==> src/rtl/cache_mem_arbiter_if.sv <==
// Purpose : bundles the Icache, Dcache and memory-side signals of the cache/memory arbiter.
// Latency : none; wires only.
// Backpres: requests are level-held until the matching drdy pulse.
// Ports   : slave  = arbiter view (takes cache requests and mem_rdata, drives drdy/rdata and mem strobes)
//           master = requester/memory-model view (the mirror image of slave)
interface cache_mem_arbiter_if;
  // Icache side
  logic        i_mem_re;
  logic [15:0] i_addr;
  logic        i_drdy;
  logic [15:0] i_rdata;
  // Dcache side
  logic        d_mem_re;
  logic        d_mem_we;
  logic [15:0] d_addr;
  logic [15:0] d_wdata;
  logic        d_drdy;
  logic [15:0] d_rdata;
  // memory side
  logic        mem_re;
  logic        mem_we;
  logic [15:0] mem_addr;
  logic [15:0] mem_wdata;
  logic [15:0] mem_rdata;

  modport slave (
    input  i_mem_re, i_addr, d_mem_re, d_mem_we, d_addr, d_wdata, mem_rdata,
    output i_drdy, i_rdata, d_drdy, d_rdata, mem_re, mem_we, mem_addr, mem_wdata
  );

  modport master (
    output i_mem_re, i_addr, d_mem_re, d_mem_we, d_addr, d_wdata, mem_rdata,
    input  i_drdy, i_rdata, d_drdy, d_rdata, mem_re, mem_we, mem_addr, mem_wdata
  );
endinterface

==> src/rtl/cache_mem_arbiter.sv <==
// Purpose : arbitrates Icache reads and Dcache reads/write-backs onto one fixed-latency memory port.
// Latency : request in cycle t (arbiter idle) -> drdy in cycle t+LATENCY; one idle cycle after every transaction.
// Backpres: requests stay high until drdy; a losing requester simply waits in IDLE for a later grant.
// Ports   : clk, rst_n (async, active-low); bus = cache_mem_arbiter_if.slave (see interface file).
// Params  : LATENCY (1..15) memory access time in cycles.
// Macro   : ARB_RR_EN defined -> round-robin between I and D; undefined -> Dcache has fixed priority.
module cache_mem_arbiter #(
  parameter int unsigned LATENCY = 4
) (
  input  logic                  clk,
  input  logic                  rst_n,
  cache_mem_arbiter_if.slave    bus
);

  typedef enum logic [1:0] {IDLE, I_RD, D_RD, D_WR} state_t;

  // Value of cnt in the last busy cycle, when drdy fires.
  localparam logic [3:0] CNT_LAST = 4'(LATENCY - 1);

  state_t      state, state_nxt;
  logic [3:0]  cnt, cnt_nxt;
  logic [15:0] addr_q, addr_nxt;
  logic [15:0] wdata_q, wdata_nxt;

  logic        i_req, d_req, grant_d;
  logic        done;
  logic        i_drdy, d_drdy, mem_re, mem_we;

  assign i_req = bus.i_mem_re;
  // A write-back request counts as a Dcache request even if d_mem_re is also high.
  assign d_req = bus.d_mem_re | bus.d_mem_we;
  assign done  = (cnt == CNT_LAST);

`ifdef ARB_RR_EN
  // last_d: 1 when the most recent grant went to the Dcache; resets as "Icache last".
  logic last_d, last_d_nxt;

  // On a tie the side that was not granted last wins.
  assign grant_d = d_req & (~i_req | ~last_d);

  always_ff @(posedge clk or negedge rst_n) begin
    if (!rst_n) last_d <= 1'b0;
    else        last_d <= last_d_nxt;
  end

  always_comb begin
    last_d_nxt = last_d;
    if (state == IDLE && (d_req || i_req)) last_d_nxt = grant_d;
  end
`else
  assign grant_d = d_req;
`endif

  always_ff @(posedge clk or negedge rst_n) begin
    if (!rst_n) begin
      state   <= IDLE;
      cnt     <= 4'd0;
      addr_q  <= 16'd0;
      wdata_q <= 16'd0;
    end else begin
      state   <= state_nxt;
      cnt     <= cnt_nxt;
      addr_q  <= addr_nxt;
      wdata_q <= wdata_nxt;
    end
  end

  always_comb begin
    state_nxt = state;
    cnt_nxt   = cnt;
    addr_nxt  = addr_q;
    wdata_nxt = wdata_q;
    i_drdy    = 1'b0;
    d_drdy    = 1'b0;
    mem_re    = 1'b0;
    mem_we    = 1'b0;

    case (state)
      IDLE: begin
        cnt_nxt = 4'd0;
        if (grant_d) begin
          state_nxt = bus.d_mem_we ? D_WR : D_RD;
          addr_nxt  = bus.d_addr;
          wdata_nxt = bus.d_wdata;
        end else if (i_req) begin
          state_nxt = I_RD;
          addr_nxt  = bus.i_addr;
          wdata_nxt = 16'd0;
        end
      end
      I_RD: begin
        mem_re = 1'b1;
        i_drdy = done;
      end
      D_RD: begin
        mem_re = 1'b1;
        d_drdy = done;
      end
      D_WR: begin
        mem_we = 1'b1;
        d_drdy = done;
      end
      default: state_nxt = IDLE;
    endcase

    // Busy states count up; the drdy cycle always returns to IDLE, so a
    // still-held request has to win arbitration again from scratch.
    if (state != IDLE) begin
      if (done) begin
        state_nxt = IDLE;
        cnt_nxt   = 4'd0;
      end else begin
        cnt_nxt = cnt + 4'd1;
      end
    end
  end

  assign bus.i_drdy    = i_drdy;
  assign bus.d_drdy    = d_drdy;
  assign bus.mem_re    = mem_re;
  assign bus.mem_we    = mem_we;
  assign bus.mem_addr  = addr_q;
  assign bus.mem_wdata = wdata_q;
  // Read data is a straight pass-through; consumers qualify it with their drdy.
  assign bus.i_rdata   = bus.mem_rdata;
  assign bus.d_rdata   = bus.mem_rdata;

endmodule
==> src/flat_wrapper.sv <==
// flat-port wrapper written by rule: the top's interface ports become plain ports
module cache_mem_arbiter_flat 
#(
  parameter int unsigned LATENCY = 4
)
  (clk, rst_n, bus_i_mem_re, bus_i_addr, bus_d_mem_re, bus_d_mem_we, bus_d_addr, bus_d_wdata, bus_mem_rdata, bus_i_drdy, bus_i_rdata, bus_d_drdy, bus_d_rdata, bus_mem_re, bus_mem_we, bus_mem_addr, bus_mem_wdata);
  cache_mem_arbiter_if bus_i ();
  input  logic clk;
  input  logic rst_n;
  input wire logic [$bits(bus_i.i_mem_re)-1:0] bus_i_mem_re;
  input wire logic [$bits(bus_i.i_addr)-1:0] bus_i_addr;
  input wire logic [$bits(bus_i.d_mem_re)-1:0] bus_d_mem_re;
  input wire logic [$bits(bus_i.d_mem_we)-1:0] bus_d_mem_we;
  input wire logic [$bits(bus_i.d_addr)-1:0] bus_d_addr;
  input wire logic [$bits(bus_i.d_wdata)-1:0] bus_d_wdata;
  input wire logic [$bits(bus_i.mem_rdata)-1:0] bus_mem_rdata;
  output wire logic [$bits(bus_i.i_drdy)-1:0] bus_i_drdy;
  output wire logic [$bits(bus_i.i_rdata)-1:0] bus_i_rdata;
  output wire logic [$bits(bus_i.d_drdy)-1:0] bus_d_drdy;
  output wire logic [$bits(bus_i.d_rdata)-1:0] bus_d_rdata;
  output wire logic [$bits(bus_i.mem_re)-1:0] bus_mem_re;
  output wire logic [$bits(bus_i.mem_we)-1:0] bus_mem_we;
  output wire logic [$bits(bus_i.mem_addr)-1:0] bus_mem_addr;
  output wire logic [$bits(bus_i.mem_wdata)-1:0] bus_mem_wdata;
  assign bus_i.i_mem_re = bus_i_mem_re;
  assign bus_i.i_addr = bus_i_addr;
  assign bus_i.d_mem_re = bus_d_mem_re;
  assign bus_i.d_mem_we = bus_d_mem_we;
  assign bus_i.d_addr = bus_d_addr;
  assign bus_i.d_wdata = bus_d_wdata;
  assign bus_i.mem_rdata = bus_mem_rdata;
  assign bus_i_drdy = bus_i.i_drdy;
  assign bus_i_rdata = bus_i.i_rdata;
  assign bus_d_drdy = bus_i.d_drdy;
  assign bus_d_rdata = bus_i.d_rdata;
  assign bus_mem_re = bus_i.mem_re;
  assign bus_mem_we = bus_i.mem_we;
  assign bus_mem_addr = bus_i.mem_addr;
  assign bus_mem_wdata = bus_i.mem_wdata;
  cache_mem_arbiter #(.LATENCY(LATENCY)) u_core (.clk(clk), .rst_n(rst_n), .bus(bus_i));
endmodule
==> config.mk <==
export PLATFORM = ihp-sg13g2
export DESIGN_NAME = cache_mem_arbiter_flat
export DESIGN_NICKNAME = d
export VERILOG_FILES = /design/src/rtl/cache_mem_arbiter_if.sv /design/src/rtl/cache_mem_arbiter.sv /design/src/flat_wrapper.sv
export SDC_FILE = /design/constraint.sdc
export NUM_CORES = 1
export LEC_CHECK = 0
export ABC_AREA = 1
export BUFFER_PORTS_ARGS = -buffer_cell sg13g2_buf_2
export CORE_ASPECT_RATIO = 1.75
export CORE_MARGIN = 20
export CORE_UTILIZATION = 40
export DETAILED_ROUTE_END_ITERATION = 6
export PLACE_DENSITY = 0.8
export SLEW_MARGIN = 15
export SYNTH_ARGS = -nofsm -noshare
export SYNTH_HDL_FRONTEND = slang
export SYNTH_SLANG_ARGS = --single-unit
==> constraint.sdc <==
create_clock -name clk -period 1.93 [get_ports clk]
set_clock_uncertainty 0.1 [all_clocks]
set_input_delay 0.2895 -clock clk [delete_from_list [all_inputs] [get_ports clk]]
set_output_delay 0.2895 -clock clk [all_outputs]
set_load 0.05 [all_outputs]
* Word level (Yosys, flattened, before mapping)
Index checks and enable logic that the tools add are counted.
Operators by class: add/sub/neg operators 1, eq/ne operators 4, muxes and demuxes 17, bitwise operators 1, reduce and logical (&&, ||, !) cells 7
Operator list (number):
- 16-bit two-way mux | 4
- 4-bit two-way mux | 3
- 2-bit two-way mux | 5
- 2-bit nonzero test | 3
- 1-bit two-way mux | 5
- 4-bit by 1-bit adder with 4-bit output (second input constant) | 1
- 2-bit equality test (second input constant) | 2
- 4-bit by 2-bit equality test with 1-bit output (second input constant) | 1
- 2-bit OR reduction | 2
- 2-bit by 1-bit equality test with 1-bit output (second input constant) | 1
- 2-bit zero test | 1
- 2-bit AND reduction | 1
- 1-bit bitwise OR | 1
Storage, ports and cells: register bits after elaboration 38, bits of input ports 69

* Depth between registers and ports, before layout
depth after elaboration 5, gate-level depth with buffers 7, gate-level depth less buffers 6

* Least setup slack after synthesis
OpenSTA, ideal clock, no wires.
path type register to output, start point register u_core.cnt[0], end point output port bus_i_drdy, arrival 0.930 ns, setup slack 0.610 ns, cell stages (with the launch flop) 5, path buffers 0, cells stage by stage dfrbpq_1 nand2_1 inv_1 nand3_1 nor3_1
On the way: cells in the longest elaborated chain, start to end 2
RTL lines:
- start, declared | RTL line cache_mem_arbiter.sv:21 | logic [3:0] cnt, cnt_nxt;
- start signal, assigned | RTL line cache_mem_arbiter.sv:62 | cnt <= cnt_nxt;
- 4-bit by 2-bit equality test with 1-bit output | RTL line cache_mem_arbiter.sv:32 | assign done = (cnt == CNT_LAST);
- 1-bit two-way mux | RTL line cache_mem_arbiter.sv:78 | case (state)
- end, declared | RTL line flat_wrapper.sv:17 | output wire logic [$bits(bus_i.i_drdy)-1:0] bus_i_drdy;
Every way passes these cells.

* Worst setup path in the final report
Same ends and word-level chain as after synthesis.

==> qor.csv <==
stage,metric,value,unit
final_layout,Sequential cell area,1860,sq um
final_layout,nets,425,
grt,global-route wire length before repair,11900,microns
sta,Final Max Tran Viols,0,
status,status,finished clean,
final_layout,fraction of layout instances using a drive strength above 1,29.2,%
synth,cells after synthesis,280,
clocking,H-tree depth,3,
power,Comb power frac,40.5,%
sta,slew margin rel.,91.2,%
die,tap cells,0,
grt,largest net degree at the start of global routing,9,
min_path,worst min path class,in -> reg,
clocking,clk buf depth,2,
power,clock network power share,9.8,%
clocking,post_cts resized,0,
sta,max-fanout violation count,0,
final_layout,Fill cells,565,
clocking,CTS Buf Count,9,
die,Initial Utilization,41.2,%
placed_design,final HPWL from detailed placement,6670,microns
clocking,CTS Hold Buffers Added,0,
die,# rows,33,
final_layout,area of the multi-input gates,1370,sq um
sta,"Hold Violations, Final",0,
setup_path,crit path launch type,flip-flop,
power,switching part of the total power,37.1,%
placed_design,dpl cells,345,
final_layout,ant diodes,0,
power,Flop pwr share,49.7,%
sta,Final TNS setup,0,ps
power,Internal,2.15,mW
synth,Post-Syn Nets,349,
placed_design,IO buf count,88,
route,Pre-antenna DRT Iters,5,
synth,"Seq/Total Area, Yosys",49.6,%
power,total power per unit cell area,770,nW/um^2
route,DRC,0,
route,Routed WL,7780,microns
sta,Finish-stage setup viols,0,
clocking,Worst-Skew Late Latency,220,ps
setup_path,CP Capture Type,output pin,
placed_design,Placer Congestion,0.522,
final_layout,most frequent cells in the layout,"nand2_1, buf_2, dfrbpq_1",
setup_path,Crit Path Category,reg -> out,
synth,Synth Cell Area,3750,sq um
die,Die Width,113,microns
clocking,CTS tree,built,
route,detailed-route wire length per cell,21.8,microns
setup_path,CP max FO,4,
run,MaxCap Viol Count,0,
power,P_leak,309,nW
power,VDD IR max,8.31,mV
final_layout,Post-Layout Cell Count,356,
sta,"Min Clock Period, post-route",1410,ps
grt,grt ovf,0,
grt,vias in the first global route,1784,
final_layout,"Area growth, synth to finish",18.6,%
sta,Worst-Margin Slew,221,ps
route,vias per cell,4.98,
power,NetSw,1.27,mW
grt,initial antenna violation count,0,
clocking,Clock Sinks,38,
die,Die Y-Extent,168,microns
setup_path,CP required,1540,ps
clocking,"Reg clk slew, reported paths",40,ps
synth,post-synth cell types,17,
sta,RSZ-0062 raised after global routing,no,
synth,Mapped Avg Cell Area,13.4,sq um
synth,synthesized flop and latch total,38,
die,core area,9100,sq um
synth,Syn. warnings,1,
sta,maximum clock rate,0.711,GHz
sta,Tcrit/Tclk final,72.9,%
route,DRT iter0 DRCs,79,
route,Via Count,1774,
die,IO Count,137,
route,Final ANT Viol Nets,0,
clocking,Post-CTS Setup Inserts,0,
grt,Total GRT Usage,5.88,%
die,die area,19000,sq um
setup_path,WP data arrival,1020,ps
clocking,CTS root buffer,buf_4,
final_layout,"most common cell after layout, fill and taps aside",nand2_1,
-- per-stage QoR --
stage | hold WS [ps] | util, % | power [mW] | area [sq um] | setup WS, ps
final | 140 | 48.9 | 3.43 | 4450 | 524
after floorplan | 160 | - | 2.78 | 3750 | 610
after global placement | 175 | 47.3 | 3.09 | 4310 | 604
after detailed placement | 179 | 47.3 | 3.12 | 4310 | 516
after global routing | 117 | 48.9 | 3.60 | 4450 | 409
after CTS | 127 | 48.9 | 3.46 | 4450 | 502
-- power by group through the flow --
stage | Combinational [mW] | Clock [mW] | Sequential (mW)
after detailed placement | 1.40 | 0 | 1.72
after floorplan | 0.584 | 0 | 2.19
after CTS | 1.40 | 0.346 | 1.71
after global routing | 1.49 | 0.371 | 1.73
final | 1.39 | 0.334 | 1.70
after global placement | 1.38 | 0 | 1.71
-- cell usage after synthesis --
cell,n,area share (%)
dfrbpq_1,38,50
buf_2,1,0.24
buf_4,4,1.5
nand3_1,2,0.48
a21oi_1,1,0.24
nor2_1,21,4.1
xor2_1,1,0.39
buf_8,3,1.9
inv_1,25,3.6
nor2_2,3,0.87
nand2_2,1,0.29
nand2b_1,1,0.24
buf_1,34,6.6
nor3_1,18,4.4
a21oi_2,1,0.39
nor2b_1,17,4.1
nand2_1,109,21
-- cell type report --
type                            instances  share of cell area (%)
Timing Repair Buffer                  107                    21.1
Multi-Input combinational cell        175                    30.8
Clock inverter                          2                   0.245
Clock buffer                            9                    2.94
Inverter                               25                    3.06
Sequential cell                        38                    41.8
-- critical path, cell delays in order, from the launching register on --
cell and delay (ps):
dfrbpq_1 210, nand2_1 60, inv_1 60, nand3_1 160, nor3_1 120, buf_2 180
-- sequential cells by signal, indices dropped and copies added (netlist names) --
name / cells
u_core.bus.mem_wdata: 16
u_core.bus.mem_addr: 16
u_core.cnt: 4
u_core.state: 2
-- final timing paths --
path / slack [ps] / to / cells after the start / from
worst min register to register: 190 / u_core.bus.mem_wdata[6]$_DFFE_PN0P_ / 2 / u_core.bus.mem_wdata[6]$_DFFE_PN0P_
min in group asynchronous: 190 / u_core.state[0]$_DFF_PN0_ / 1 / rst_n
worst min-delay path: 140 / u_core.bus.mem_wdata[6]$_DFFE_PN0P_ / 3 / bus_d_wdata[6]
worst max-delay path: 520 / bus_i_drdy / 5 / u_core.cnt[0]$_DFF_PN0_
max in group asynchronous: 1080 / u_core.bus.mem_wdata[5]$_DFFE_PN0P_ / 3 / rst_n
worst max register to register: 650 / u_core.bus.mem_wdata[3]$_DFFE_PN0P_ / 7 / u_core.state[1]$_DFF_PN0_
-- layer usage --
| metal | wire [microns] | up-vias | global-route usage (%) |
|---|---|---|---|
| Metal1 | - | 989 | - |
| Metal3 | 3030 | 32 | 7.67 |
| Metal4 | 154 | 2 | 0.149 |
| Metal2 | 4590 | 751 | 16.7 |
| Metal5 | 2 | - | 0 |
-- logic make-up after synthesis --
family / synth area share (%)
buffers and inverters: 13.9
flip-flops: 49.6
AND/OR/NAND/NOR: 35.5
AO/OA/AOI/OAI: 0.629
XOR/XNOR: 0.387
Power figures use the tool's default switching activity.
